[config.mk]
export PLATFORM = ihp-sg13g2
export DESIGN_NAME = fir_coef_axil_slave
export DESIGN_NICKNAME = d
export VERILOG_FILES = /design/src/rtl/fir_pkg.sv /design/src/rtl/fir_coef_bank.sv /design/src/rtl/fir_coef_axil_slave.sv
export SDC_FILE = /design/constraint.sdc
export NUM_CORES = 1
export LEC_CHECK = 0
export BUFFER_PORTS_ARGS = -buffer_cell sg13g2_buf_2
export CORE_MARGIN = 25
export CORE_UTILIZATION = 33
export CTS_CLUSTER_SIZE = 7
export DETAILED_ROUTE_END_ITERATION = 6
export GPL_TIMING_DRIVEN = 0
export PLACE_DENSITY_LB_ADDON = 0.25
export SYNTH_ARGS = -nofsm -noshare
export SYNTH_HDL_FRONTEND = slang
export SYNTH_HIERARCHICAL = 1
export SYNTH_SLANG_ARGS = --single-unit
[constraint.sdc]
create_clock -name clk -period 2.2 [get_ports clk]
set_input_delay 0.44 -clock clk [delete_from_list [all_inputs] [get_ports clk]]
set_output_delay 0.44 -clock clk [all_outputs]
set_load 0.005 [all_outputs]
[src/rtl/fir_pkg.sv]
// Shared constants, register map and response encodings for the FIR coefficient slave.
package fir_pkg;

    localparam int unsigned NTAPS     = 25;
    localparam int unsigned COEF_W    = 16;
    localparam int unsigned SHIFT_W   = 4;

    localparam int unsigned COEF_BASE = 32'h00;
    localparam int unsigned SHIFT_OFF = 32'h64;
    localparam int unsigned CTRL_OFF  = 32'h68;

    localparam logic [1:0] RESP_OKAY   = 2'b00;
    localparam logic [1:0] RESP_SLVERR = 2'b10;

    localparam int unsigned ID_TAP    = 12;
    localparam int unsigned ID_COEF   = 256;
    localparam int unsigned ID_SHIFT  = 8;

    typedef enum logic [1:0] {
        REG_COEF,
        REG_SHIFT,
        REG_CTRL,
        REG_BAD
    } reg_kind_e;

    typedef struct packed {
        logic [31:0] data;
        logic [3:0]  strb;
    } wbeat_t;

    // Classify a word index (byte address / 4) against the register map.
    function automatic reg_kind_e reg_kind(input int unsigned widx, input int unsigned ntaps);
        reg_kind_e k;
        k = REG_BAD;
        if (widx < COEF_BASE / 4 + ntaps) begin
            k = REG_COEF;
        end else if (widx == SHIFT_OFF / 4) begin
            k = REG_SHIFT;
        end else if (widx == CTRL_OFF / 4) begin
            k = REG_CTRL;
        end
        return k;
    endfunction

endpackage

[src/rtl/fir_coef_bank.sv]
// Shadow/active coefficient and shift storage with byte-enabled writes,
// combinational shadow readback and an atomic shadow-to-active copy.
module fir_coef_bank #(
    parameter int unsigned NTAPS  = fir_pkg::NTAPS,
    parameter int unsigned COEF_W = fir_pkg::COEF_W,
    parameter int unsigned IDX_W  = 6
) (
    input  logic                         clk,
    input  logic                         rst,
    input  logic                         wr_en,
    input  logic [IDX_W-1:0]             wr_idx,
    input  logic [31:0]                  wr_data,
    input  logic [3:0]                   wr_strb,
    input  logic                         commit,
    input  logic [IDX_W-1:0]             rd_idx,
    output logic [31:0]                  rd_data_c,
    output logic                         rd_ok_c,
    output logic [NTAPS*COEF_W-1:0]      coef_o,
    output logic [fir_pkg::SHIFT_W-1:0]  shift_o
);
    import fir_pkg::*;

    localparam int unsigned TAP_W = $clog2(NTAPS);

    logic [COEF_W-1:0]  shadow_coef [NTAPS];
    logic [COEF_W-1:0]  active_coef [NTAPS];
    logic [SHIFT_W-1:0] shadow_shift;
    logic [31:0]        byte_mask_c;
    logic [TAP_W-1:0]   wr_tap_c;
    reg_kind_e          wr_kind_c;
    reg_kind_e          rd_kind_c;
    logic               high_bits_unused;

    assign byte_mask_c      = {{8{wr_strb[3]}}, {8{wr_strb[2]}}, {8{wr_strb[1]}}, {8{wr_strb[0]}}};
    assign wr_tap_c         = wr_idx[TAP_W-1:0];
    assign wr_kind_c        = reg_kind(32'(wr_idx), NTAPS);
    assign rd_kind_c        = reg_kind(32'(rd_idx), NTAPS);
    assign high_bits_unused = ^{wr_data[31:COEF_W], byte_mask_c[31:COEF_W]};

    // Shadow readback: coefficients sign-extend, CTRL reads as zero.
    always_comb begin
        rd_data_c = '0;
        rd_ok_c   = 1'b1;
        case (rd_kind_c)
            REG_COEF:  rd_data_c = 32'($signed(shadow_coef[rd_idx[TAP_W-1:0]]));
            REG_SHIFT: rd_data_c = 32'(shadow_shift);
            REG_CTRL:  rd_data_c = '0;
            default:   rd_ok_c   = 1'b0;
        endcase
    end

    // A shadow write on the commit edge is not part of that copy (nonblocking read of old shadow).
    always_ff @(posedge clk) begin
        if (rst) begin
            for (int unsigned i = 0; i < NTAPS; i++) begin
                shadow_coef[TAP_W'(i)] <= (i == ID_TAP) ? COEF_W'(ID_COEF) : '0;
                active_coef[TAP_W'(i)] <= (i == ID_TAP) ? COEF_W'(ID_COEF) : '0;
            end
            shadow_shift <= SHIFT_W'(ID_SHIFT);
            shift_o      <= SHIFT_W'(ID_SHIFT);
        end else begin
            if (wr_en && wr_kind_c == REG_COEF) begin
                shadow_coef[wr_tap_c] <= (shadow_coef[wr_tap_c] & ~byte_mask_c[COEF_W-1:0])
                                       | (wr_data[COEF_W-1:0] & byte_mask_c[COEF_W-1:0]);
            end
            if (wr_en && wr_kind_c == REG_SHIFT && wr_strb[0]) begin
                shadow_shift <= wr_data[SHIFT_W-1:0];
            end
            if (commit) begin
                for (int unsigned i = 0; i < NTAPS; i++) begin
                    active_coef[TAP_W'(i)] <= shadow_coef[TAP_W'(i)];
                end
                shift_o <= shadow_shift;
            end
        end
    end

    for (genvar g = 0; g < NTAPS; g++) begin : g_coef
        assign coef_o[g*COEF_W +: COEF_W] = active_coef[g];
    end

endmodule

[src/rtl/fir_coef_axil_slave.sv]
// AXI4-Lite responder for the 2D FIR kernel: AW/W holding registers, B and R
// response registers, and the commit sequencing into the coefficient bank.
module fir_coef_axil_slave #(
    parameter int unsigned ADDR_W = 8,
    parameter int unsigned NTAPS  = fir_pkg::NTAPS,
    parameter int unsigned COEF_W = fir_pkg::COEF_W
) (
    input  logic                    clk,
    input  logic                    rst,
    input  logic [ADDR_W-1:0]       s_awaddr,
    input  logic                    s_awvalid,
    output logic                    s_awready,
    input  logic [31:0]             s_wdata,
    input  logic [3:0]              s_wstrb,
    input  logic                    s_wvalid,
    output logic                    s_wready,
    output logic [1:0]              s_bresp,
    output logic                    s_bvalid,
    input  logic                    s_bready,
    input  logic [ADDR_W-1:0]       s_araddr,
    input  logic                    s_arvalid,
    output logic                    s_arready,
    output logic [31:0]             s_rdata,
    output logic [1:0]              s_rresp,
    output logic                    s_rvalid,
    input  logic                    s_rready,
    output logic [NTAPS*COEF_W-1:0] coef_o,
    output logic [3:0]              shift_o,
    output logic                    coef_update_o
);
    import fir_pkg::*;

    localparam int unsigned IDX_W = ADDR_W - 2;

    logic              live;
    logic              aw_held;
    logic              w_held;
    logic [IDX_W-1:0]  aw_idx;
    wbeat_t            w_beat;
    logic              commit_pending;
    logic              exec_c;
    logic              commit_req_c;
    reg_kind_e         wr_kind_c;
    logic [31:0]       rd_data_c;
    logic              rd_ok_c;
    logic              addr_lsb_unused;

    // Readies stay low until the first edge after reset releases.
    assign s_awready       = live & ~aw_held & ~s_bvalid;
    assign s_wready        = live & ~w_held & ~s_bvalid;
    assign s_arready       = live & ~s_rvalid;
    assign exec_c          = aw_held & w_held;
    assign wr_kind_c       = reg_kind(32'(aw_idx), NTAPS);
    assign commit_req_c    = exec_c & (wr_kind_c == REG_CTRL) & w_beat.strb[0] & w_beat.data[0];
    assign addr_lsb_unused = ^{s_awaddr[1:0], s_araddr[1:0]};

    always_ff @(posedge clk) begin
        if (rst) begin
            live           <= 1'b0;
            aw_held        <= 1'b0;
            w_held         <= 1'b0;
            aw_idx         <= '0;
            w_beat         <= '0;
            s_bvalid       <= 1'b0;
            s_bresp        <= RESP_OKAY;
            s_rvalid       <= 1'b0;
            s_rdata        <= '0;
            s_rresp        <= RESP_OKAY;
            commit_pending <= 1'b0;
            coef_update_o  <= 1'b0;
        end else begin
            live <= 1'b1;
            if (s_awvalid && s_awready) begin
                aw_held <= 1'b1;
                aw_idx  <= s_awaddr[ADDR_W-1:2];
            end
            if (s_wvalid && s_wready) begin
                w_held <= 1'b1;
                w_beat <= '{data: s_wdata, strb: s_wstrb};
            end
            // Write executes once both halves are held; bvalid blocks new captures.
            if (exec_c) begin
                aw_held  <= 1'b0;
                w_held   <= 1'b0;
                s_bvalid <= 1'b1;
                s_bresp  <= (wr_kind_c == REG_BAD) ? RESP_SLVERR : RESP_OKAY;
            end else if (s_bvalid && s_bready) begin
                s_bvalid <= 1'b0;
            end
            commit_pending <= commit_req_c;
            coef_update_o  <= commit_pending;
            if (s_arvalid && s_arready) begin
                s_rvalid <= 1'b1;
                s_rdata  <= rd_data_c;
                s_rresp  <= rd_ok_c ? RESP_OKAY : RESP_SLVERR;
            end else if (s_rvalid && s_rready) begin
                s_rvalid <= 1'b0;
            end
        end
    end

    fir_coef_bank #(
        .NTAPS  (NTAPS),
        .COEF_W (COEF_W),
        .IDX_W  (IDX_W)
    ) u_bank (
        .clk       (clk),
        .rst       (rst),
        .wr_en     (exec_c),
        .wr_idx    (aw_idx),
        .wr_data   (w_beat.data),
        .wr_strb   (w_beat.strb),
        .commit    (commit_pending),
        .rd_idx    (s_araddr[ADDR_W-1:2]),
        .rd_data_c (rd_data_c),
        .rd_ok_c   (rd_ok_c),
        .coef_o    (coef_o),
        .shift_o   (shift_o)
    );

endmodule

Word level (Yosys, flattened, before mapping)
Memories as Yosys holds them, arrays and structs flattened. A register that Yosys moved wholly into a read port is not among the register bits.
Index checks and enable logic that the tools add are counted.
- magnitude comparators: 2
- equality and inequality tests: 9
- multiplexer cells: 53
- bitwise operators: 42
- reductions and logical operators: 15
- operator list (cell ; number):
    two-way mux 16 bit ; 26
    case mux 32 bit (2 select lines) ; 1
    AND 16 bit ; 2
    OR 1 bit ; 25
    equality test 6 x 5 -> 1 bit, second input constant ; 4
    two-way mux 1 bit ; 17
    NOT 16 bit ; 1
    OR 16 bit ; 1
    OR reduction 16 bit ; 1
    two-way mux 5 bit ; 3
    less-than comparator 6 x 5 -> 1 bit, second input constant ; 2
    two-way mux 2 bit ; 6
    AND 1 bit ; 9
    logical AND 1 bit ; 8
    equality test 2 bit, second input constant ; 3
    equality test 2 x 1 -> 1 bit, second input constant ; 2
    zero test 2 bit ; 2
    NOT 1 bit ; 4
    nonzero test 2 bit ; 2
    OR reduction 3 bit ; 1
    OR reduction 2 bit ; 1
- register bits: 75
- memory bits (writable): 800
- output and inout bits: 446
- logic and storage cells: 138
- memories: 2
- memories (name ; words ; width ; read ports ; clocked after memory_dff ; write ports ; line ; RTL):
    u_bank.active_coef ; 25 ; 16 ; 25 ; 0 ; 25 ; fir_coef_bank.sv:26 ; logic [COEF_W-1:0] active_coef [NTAPS];
    u_bank.shadow_coef ; 25 ; 16 ; 27 ; 1 ; 25 ; fir_coef_bank.sv:25 ; logic [COEF_W-1:0] shadow_coef [NTAPS];

Longest topological paths before layout
Gate-level depths: netlist of the first run.
- depth in word-level cells: 11
- gate-level depth with buffers: 12

Modules after synthesis
The synthesis of the first run kept the hierarchy.
- by module, submodules not included (module ; times used ; cells each ; area each (sq um)):
    fir_coef_bank ; 1 ; 4155 ; 76353.4
    fir_coef_axil_slave ; 1 ; 332 ; 7243.1

Least setup slack after synthesis of the first run
No wires, ideal clock.
- path kind: input -> register
- from: input port s_araddr[2]
- to: register s_rdata[16]
- setup time: 117 ps
- data arrival time: 1832 ps
- data required time: 2083 ps
- slack: 251 ps
- cell stages on the path: 10
- path buffers: 4
- path through: buf_4 buf_4 buf_2 mux4_1 a22oi_1 a21oi_1 nor2b_1 buf_1 mux2_1 and2_1
- longest elaborated chain between the ends: 6
- elaborated cells on any way between the ends: 10
- ends and longest elaborated chain (element ; line ; RTL):
    start: declaration ; fir_coef_axil_slave.sv:20 ; input logic [ADDR_W-1:0] s_araddr,
    branches (longest 5 deep; another with less-than comparator 6 x 5 -> 1 bit) ; - ;
    case mux 32 bit (2 select lines) (*) ; fir_coef_bank.sv:44 ; case (rd_kind_c)
    net rd_data_c[16] ; fir_coef_axil_slave.sv:44 ; logic [31:0] rd_data_c;
    end signal: assignment ; fir_coef_axil_slave.sv:94 ; s_rdata <= rd_data_c;
    end: declaration ; fir_coef_axil_slave.sv:23 ; output logic [31:0] s_rdata,
Mark *: on every way through the listed nets, which the timed path passes.
A chain may end at the register's enable or synchronous reset.

Final worst setup path of the first run
- from: input port s_araddr[3]
- to: register s_rdata[12]
The elaborated chain is that of the path after synthesis.

==> results.cfg, run 1 <==
[global_routing]
grt_pass1_vias = 40193
grt_max_degree = 17
grt_use_total_pct = 12.7
grtUsagemetal3_pct = 22.2
grt_antenna_before_repair = 4
grt-ovfl-total = 0
use_metal4_pct = 2.20
gr-usage-metal2_pct = 26.0
grt_pass1_wl_um = 403000
grt-busiest-layer = Metal2

[die]
start_util_pct = 33.3
io_pins = 505
dieWidth_um = 549
core_um2 = 246000
dieArea_um2 = 301000
dieHeight_um = 549
well_tap_count = 0
rows = 131

[setup_path]
worst_path_most_repeated_cell = buf_2
crit_family = buffers and inverters
reg2reg_slack_ns = 0.08
rr_worst_depth = 16
max_stage_delay_ns = 0.29
critical_path_class = in -> reg
critPathBufInv = 6
critPathArrivalTime_ns = 2.73
critPathCaptureType = flop
path_cells = buf_4 > buf_4 > buf_2 > buf_2 > buf_2 > buf_1 > mux4_1 > mux4_1 > nand2_1 > a21oi_1 > mux2_1 > and2_1
crit_required_ns = 2.57
cp.depth = 12
cp_max_fo = 8
cp-start-kind = primary input
crit_slowest_cell = mux4_1

[placement]
routabilityCongestion = 0.630
io_buffers = 474
hpwlAfterDp_um = 256000

[sta]
tightest_slew_ns = 0.534
drv_slew = 0
finalHoldViolCount = 0
setup_ws_ns = -0.156
fin_crit_ns = 2.36
drv_fanout = 1
finalSetupViolCount = 21
hold_slack_ns = 0.270
fin_crit_sh_pct = 107
fmax_mhz = 425
clock-skew-final_ns = 0.0919
rsz0062_at_grt = true
slew_headroom_pct = 78.7

[routing]
wl_metal2_um = 129000
drc = 0
first_iter_violations = 3826
viasPerCell = 6.40
firstDrtPassIters = 5
vias = 41292
routed-wl-metal4_um = 26900
ant_nets = 0
route.metal3.wl_um = 146000
wire_per_inst_um = 47.8
drt_wl_total_um = 309000

[power]
total_power_w = 0.0414
p_leak_nw = 9380
p_int_w = 0.0344
p_clk_share_pct = 41.9
p_seq_share_pct = 52.2
peakVddDrop_v = 0.0135
p_sw_w = 0.00697
p_per_area_nw_per_um2 = 383
combPwrFrac_pct = 5.9
swShare_pct = 16.8

[synth]
netlist_area_um2 = 82000
avgSynthCellArea_um2 = 18.6
ys_warn_count = 8
syn_inst = 4414

[min_path]
hold_class = reg -> reg
whs_path_depth = 1

[cells_and_area]
drive_gt1_share_pct = 17.2
utilization_pct = 43.8
area.growth.synth_to_final_pct = 31.6
nets = 6510

[clock_tree]
clk_path_buf_depth = 4
cts.sinks = 873
clock_latency_ns = 0.49
htree_levels = 5
tritoncts = built
clk_pin_slew_ns = 0.02
numCtsBuffers = 174
cts-root-buf = buf_16

[flow_run]
cap_violations = 0

[run_status]
status = finished with violations
violations = fanout limit, setup timing
timing repair:
action / CTS / global route
hold endpoints to repair: 0 / 29
hold buffers: 0 / 33
pin swaps: 13 / 76
endpoints found under the setup margin: 433 / 323
resized for setup: 177 / 213
setup buffers: 11 / 94
power by group through the flow:
stage,clock network [W],logic (W),registers [W]
after floorplan,0,0.00124,0.0217
after global placement,0,0.00180,0.0218
after detailed placement,0,0.00197,0.0218
after CTS,0.0173,0.00205,0.0216
after global routing,0.0180,0.00251,0.0216
final,0.0173,0.00244,0.0216
worst register-to-register path: stages (launching register included):
cell and delay, ns:
dfrbpq_2 0.21, buf_16 0.08, buf_16 0.08, buf_16 0.07, buf_16 0.08, buf_16 0.09, buf_16 0.07, mux4_1 0.21
a22oi_1 0.23, nand4_1 0.18, buf_2 0.12, nand2_2 0.04, buf_8 0.09, buf_8 0.07, buf_8 0.08, buf_1 0.19
o21ai_1 0.11
final cells by class:
class | instances | area [um2]
buffer | 480 | 6800
fill | 14603 | 139000
sequential | 873 | 42800
inverter | 15 | 99.8
clock inverter | 1 | 7.26
clock buffer | 177 | 8030
timing repair buffer | 992 | 10600
antenna | 1 | 5.44
multi-input combinational | 3040 | 33200
tie | 875 | 6350
metal layers:
layer   vias to the layer above  share of wire [%]
Metal4                      290                8.7
Metal3                     2252                 47
Metal2                    19304                 42
Metal5                        -                2.3
Metal1                    19446                  -
registers in the layout (all words and copies together) (netlist names):
register,count
aw_held,1
aw_idx,6
coef_update_o,1
commit_pending,1
live,1
s_bresp,1
s_bvalid,1
s_rdata,32
s_rresp,1
s_rvalid,1
u_bank/active_coef,400
u_bank/shadow_coef,400
u_bank/shadow_shift,4
u_bank/shift_o,4
w_beat,18
w_held,1
metrics by stage:
stage	instances	worst slack, ns	TNS [ns]	cell area [um2]
after floorplan	5286	0.251	0	88300
after detailed placement	6140	-1.71	-489.09	95400
after global routing	6454	-0.120	-4.38	108000
final	6454	-0.156	-1.88	108000
after global placement	5760	-0.814	-15.39	92600
after CTS	6329	0.00128	0	104000
worst paths after layout:
path	from	end
worst min register to register	commit_pending	coef_update_o
worst max register to register	aw_idx[0]	u_bank/shadow_coef[20][15]
worst max-delay path	s_araddr[3]	s_rdata[12]
worst min-delay path	commit_pending	coef_update_o
cell usage in the layout (no fill, tap or decap), drive strengths merged:
master and instances:
a21o 8, a21oi 449, a221oi 17, a22oi 197, and2 74, and3 1
and4 1, antennanp 1, buf 1616, dfrbpq 873, dlygate4sd3 33, inv 16
mux2 115, mux4 182, nand2 757, nand2b 460, nand3 298, nand3b 2
nand4 3, nor2 89, nor2b 70, nor3 20, nor4 14, o21ai 276
or2 4, or3 2, or4 1, tiehi 873, tielo 2
(Power assumes the default switching activity.)
==> inputs of run 2 (changes only) <==
Settings changed: CELL_PAD_IN_SITES_DETAIL_PLACEMENT set to 2, CELL_PAD_IN_SITES_GLOBAL_PLACEMENT set to 2, CORE_MARGIN 25 to not set, SETUP_SLACK_MARGIN set to 0.5.
==> run 2 against run 1 <==
Critical path type is now reg -> reg. Largest cell class unchanged. Wire length up 11%. Critical endpoint is now u_bank/shadow_coef[8][14]. The run ends with fanout limit unresolved. Via count grew 2.1%. Sequential share of layout area is 1.2 points lower. Critical path depth grew 6. Setup slack better by 0.21 ns. Register-to-register slack worse by 0.03 ns.
==> results.cfg, run 2 (same netlist as run 1, synthesis figures left out) <==
[power]
swShare_pct = 17.3
p_leak_nw = 9160
p_seq_share_pct = 51.6
combPwrFrac_pct = 6.8
p_clk_share_pct = 41.6
peakVddDrop_v = 0.0122
p_per_area_nw_per_um2 = 376
p_sw_w = 0.00724
p_int_w = 0.0346

[placement]
io_buffers = 474
routabilityCongestion = 0.606
place_ws_ns = -1.55
placed_cells = 6140
hpwlAfterDp_um = 276000

[sta]
drv_slew = 0
fin_crit_sh_pct = 97.7
hold_slack_ns = 0.214
fmax_mhz = 465
rsz0062_at_grt = true
drv_fanout = 1
finalHoldViolCount = 0
setup_ws_ns = 0.0514
finalSetupTns_ns = 0
finalSetupViolCount = 0
slew_headroom_pct = 78.9
clock-skew-final_ns = 0.0141
fin_crit_ns = 2.15
tightest_slew_ns = 0.529

[die]
well_tap_count = 0
dieHeight_um = 534
dieArea_um2 = 285000
dieWidth_um = 534
io_pins = 505
rows = 131
start_util_pct = 33.2
core_um2 = 247000

[cells_and_area]
mostFrequentLayoutCell = tiehi
diodes = 0
final_cells = 6542
utilization_pct = 45.1
area.growth.synth_to_final_pct = 35.6
final_cell_mix = tiehi, dfrbpq_1, nand2_1, buf_2, buf_1
reg.largest.list = u_bank/active_coef (400), u_bank/shadow_coef (400), s_rdata (32)
nets = 6599
nFillCells = 15452
drive_gt1_share_pct = 19.8

[global_routing]
grtUsagemetal3_pct = 25.3
grt_use_total_pct = 14.8
grt-ovfl-total = 0
grt_pass1_wl_um = 446000
use_metal4_pct = 2.17
grt-busiest-layer = Metal2
grt_max_degree = 17
grt_antenna_before_repair = 4
gr-usage-metal2_pct = 31.9
grt_pass1_vias = 42795

[clock_tree]
cts-root-buf = buf_16
clock_latency_ns = 0.44
tritoncts = built
numCtsBuffers = 174
cts.sinks = 873
clk_path_buf_depth = 4
clk_pin_slew_ns = 0.03
postCtsHoldBufs = 0
htree_levels = 5

[routing]
firstDrtPassIters = 5
drt_wl_total_um = 342000
first_iter_violations = 3656
wire_per_inst_um = 52.4
viasPerCell = 6.44
vias = 42160
ant_nets = 0
drc = 0

[run_status]
violations = fanout limit
status = finished with violations

[setup_path]
cp-start-kind = flop
crit_slowest_cell = mux4_1
path_cells = buf_16 > buf_16 > buf_16 > buf_16 > mux4_1 > mux2_1 > nand2_2 > nand3_1 > buf_2 > buf_1 > buf_1 > buf_1 > buf_1 > buf_2 > buf_2 > buf_2 > nor2_2 > a22oi_1
critPathArrivalTime_ns = 2.46
cp_max_fo = 6
critPathCaptureType = flop
critical_path_class = reg -> reg
max_stage_delay_ns = 0.27
crit_required_ns = 2.51

[flow_run]
cap_violations = 0

[min_path]
hold_class = in -> reg
run 2: cell types whose count changed in the layout (fill, tap and decap cells not counted), sizes merged:
| cell | change |
|---|---|
| antennanp | -1 |
| buf | +122 |
| dlygate4sd3 | -33 |
run 2: worst max-delay path: cells and delay by family (launching register included):
family / cells / cell delay, ns
compound gates: 1 / 0.09
buf+inv: 12 / 0.93
flops: 1 / 0.22
mux: 2 / 0.46
simple gates: 3 / 0.30
run 2: layer usage:
metal,wire length (um),vias up
Metal1,-,19677
Metal2,151000,20208
Metal3,157000,2047
Metal4,28100,228
Metal5,5840,-
run 2: power groups by stage:
stage	combinational (W)	clock (W)	sequential, W
after floorplan	0.00125	0	0.0217
after global placement	0.00187	0	0.0218
after detailed placement	0.00208	0	0.0218
after CTS	0.00245	0.0174	0.0216
after global routing	0.00293	0.0181	0.0216
final	0.00285	0.0174	0.0216
run 2: final cells by class:
type / instances / area, um2 / area share (%)
flip-flops and latches: 873 / 42800 / 38.5
multi-input cells: 3040 / 33400 / 30.0
repair buffers: 1078 / 13100 / 11.8
clock buffers: 177 / 8030 / 7.22
plain buffers: 483 / 7410 / 6.66
tie cells: 875 / 6350 / 5.71
inverters: 15 / 105 / 0.0946
clock inverters: 1 / 7.26 / 0.00653
run 2: final timing paths:
kind,from,end,slack [ns],depth (start not counted)
worst min register to register,commit_pending,coef_update_o,0.28,1
worst max register to register,aw_idx[1],u_bank/shadow_coef[8][14],0.05,18
worst max-delay path,aw_idx[1],u_bank/shadow_coef[8][14],0.05,18
worst min-delay path,s_awvalid,aw_held,0.21,3
run 2: what timing repair did:
action	in CTS	in global routing
endpoints found under the setup margin	704	765
setup buffers	123	101
pin swaps	85	99
hold endpoints to repair	0	0
resized for setup	400	294
run 2: through the flow:
stage / total power, W / instance area, um2
6_report: 0.0419 / 111000
5_1_grt: 0.0426 / 111000
4_1_cts: 0.0415 / 108000
3_5_place_dp: 0.0238 / 95500
3_3_place_gp: 0.0236 / 92700
2_1_floorplan: 0.0230 / 88400
==> inputs of run 3 (changes only) <==
Settings changed: GPL_TIMING_DRIVEN 0 to not set, SETUP_SLACK_MARGIN 0.5 to not set.
==> run 3 against run 2 <==
The flow still finishes with violations (fanout limit). Design area is 8.4% lower. Cell count is 5.3% lower. Combinational power is 35% lower. Core utilization is 3.8 points lower. Non-clock buffer count is 349 lower. Die area stayed put. Largest power group unchanged.
==> results.cfg, run 3 (same netlist as run 1, synthesis figures left out) <==
[sta]
drv_slew = 0
slew_headroom_pct = 69.7
rsz0062_at_grt = false
fin_crit_ns = 2.14
clock-skew-final_ns = 0.0265
fin_crit_sh_pct = 97.1
finalSetupViolCount = 0
finalSetupTns_ns = 0
fmax_mhz = 468
setup_ws_ns = 0.0643
finalHoldViolCount = 0
tightest_slew_ns = 0.760
drv_fanout = 1

[clock_tree]
clock_latency_ns = 0.44
tritoncts = built
cts-root-buf = buf_16
htree_levels = 5
clk_pin_slew_ns = 0.02
clk_path_buf_depth = 4
cts.sinks = 873
postCtsHoldBufs = 0
numCtsBuffers = 174

[routing]
drt_wl_total_um = 277000
ant_nets = 0
wire_per_inst_um = 44.8
first_iter_violations = 2402
drc = 0
viasPerCell = 6.15
vias = 38095
firstDrtPassIters = 5

[min_path]
whs_path_depth = 3
hold_class = in -> reg

[die]
dieArea_um2 = 285000
well_tap_count = 0
rows = 131
dieHeight_um = 534
core_um2 = 247000
io_pins = 505
start_util_pct = 33.2
dieWidth_um = 534

[power]
peakVddDrop_v = 0.0180
combPwrFrac_pct = 4.5
p_clk_share_pct = 42.5
p_leak_nw = 9490
p_int_w = 0.0340
p_per_area_nw_per_um2 = 400
p_seq_share_pct = 53.0
swShare_pct = 16.4
p_sw_w = 0.00670

[cells_and_area]
reg.largest.list = u_bank/active_coef (400), u_bank/shadow_coef (400), s_rdata (32)
utilization_pct = 41.3
nFillCells = 16030
diodes = 0
final_cell_mix = tiehi, dfrbpq_1, nand2_1, buf_2, buf_1
area.growth.synth_to_final_pct = 24.2
drive_gt1_share_pct = 14.5
mostFrequentLayoutCell = tiehi
nets = 6250

[run_status]
status = finished with violations
violations = fanout limit

[setup_path]
rr_worst_depth = 11
crit_family = buffers and inverters
crit_slowest_cell = o21ai_1
worst_path_most_repeated_cell = o21ai_1
crit_required_ns = 2.51
path_cells = buf_8 > buf_8 > nor2b_1 > buf_2 > buf_1 > a22oi_1 > o21ai_1 > mux2_1 > o21ai_1 > buf_1 > o21ai_1
critPathBufInv = 5
critPathCaptureType = flop
cp-start-kind = flop
cp_max_fo = 8
critPathArrivalTime_ns = 2.45
critical_path_class = reg -> reg
max_stage_delay_ns = 0.32
cp.depth = 11

[global_routing]
grt-ovfl-total = 0
grt_use_total_pct = 12.2
grt_antenna_before_repair = 0
grt_pass1_vias = 40504
grt_pass1_wl_um = 381000
grt_max_degree = 17

[placement]
routabilityCongestion = 0.551
hpwlAfterDp_um = 227000
place_ws_ns = -0.189
io_buffers = 480

[flow_run]
cap_violations = 0
==> run 3: cell types whose count changed in the layout (fill, tap and decap cells not counted), moves of 11 or more <==
cell	previous run	this run
buf_4	77	37
buf_1	561	523
a21oi_1	438	449
buf_8	156	65
dfrbpq_1	852	871
buf_16	307	187
buf_2	637	577
nand2_2	26	6
a21oi_2	11	0
nand2_1	731	751
dfrbpq_2	21	2
==> run 3: worst paths after layout <==
kind | start | to | slack (ns)
setup / recovery | aw_idx[0] | u_bank/shadow_coef[19][2] | 0.06
hold / removal | s_bready | s_bvalid | 0.21
setup reg to reg | aw_idx[0] | u_bank/shadow_coef[19][2] | 0.06
hold reg to reg | u_bank/active_coef[1][125] | u_bank/active_coef[1][125] | 0.30
==> run 3: layout make-up <==
class                           count  area [um2]  share of cell area [%]
Inverter                           15        88.9                  0.0873
Clock buffer                      177        8030                    7.88
Tie cell                          875        6350                    6.23
Timing Repair Buffer             1212       11600                    11.3
Sequential cell                   873       42800                    42.0
Multi-Input combinational cell   3040       33100                    32.5
Clock inverter                      1        7.26                 0.00712
==> run 3: power groups by stage <==
stage	Combinational (W)	Clock (W)	Sequential [W]
3_3_place_gp	0.00177	0	0.0218
4_1_cts	0.00179	0.0174	0.0216
5_1_grt	0.00195	0.0181	0.0216
2_1_floorplan	0.00124	0	0.0217
3_5_place_dp	0.00178	0	0.0218
6_report	0.00185	0.0173	0.0216
==> run 3: through the flow <==
step                hold slack [ns]  std cells  power (W)  instance area [um2]
floorplan                     0.256       5286     0.0230                88300
global placement              0.290       6005     0.0235                93700
detailed placement            0.296       6006     0.0235                93700
CTS                          0.0988       6188     0.0408               102000
global route                 0.0434       6193     0.0416               102000
finish                        0.214       6193     0.0408               102000
==> run 3: worst min-delay path, cell delays in order <==
cell      delay (ns)
buf_2           0.05
nand2b_1        0.06
a21oi_1         0.05
==> run 3: layer usage <==
metal	up-vias	routed length [um]	track usage (%)
Metal1	18946	-	-
Metal2	18163	136000	28.0
Metal3	956	130000	20.9
Metal4	30	9950	0.606
Metal5	-	494	0.0472
==> run 3: what timing repair did <==
item	4_1_cts	5_1_grt
pin swaps	2	3
cloned	0	0
hold endpoints to repair	0	0
setup buffers	4	5
setup endpoints to repair	57	115
gates resized for setup	4	8
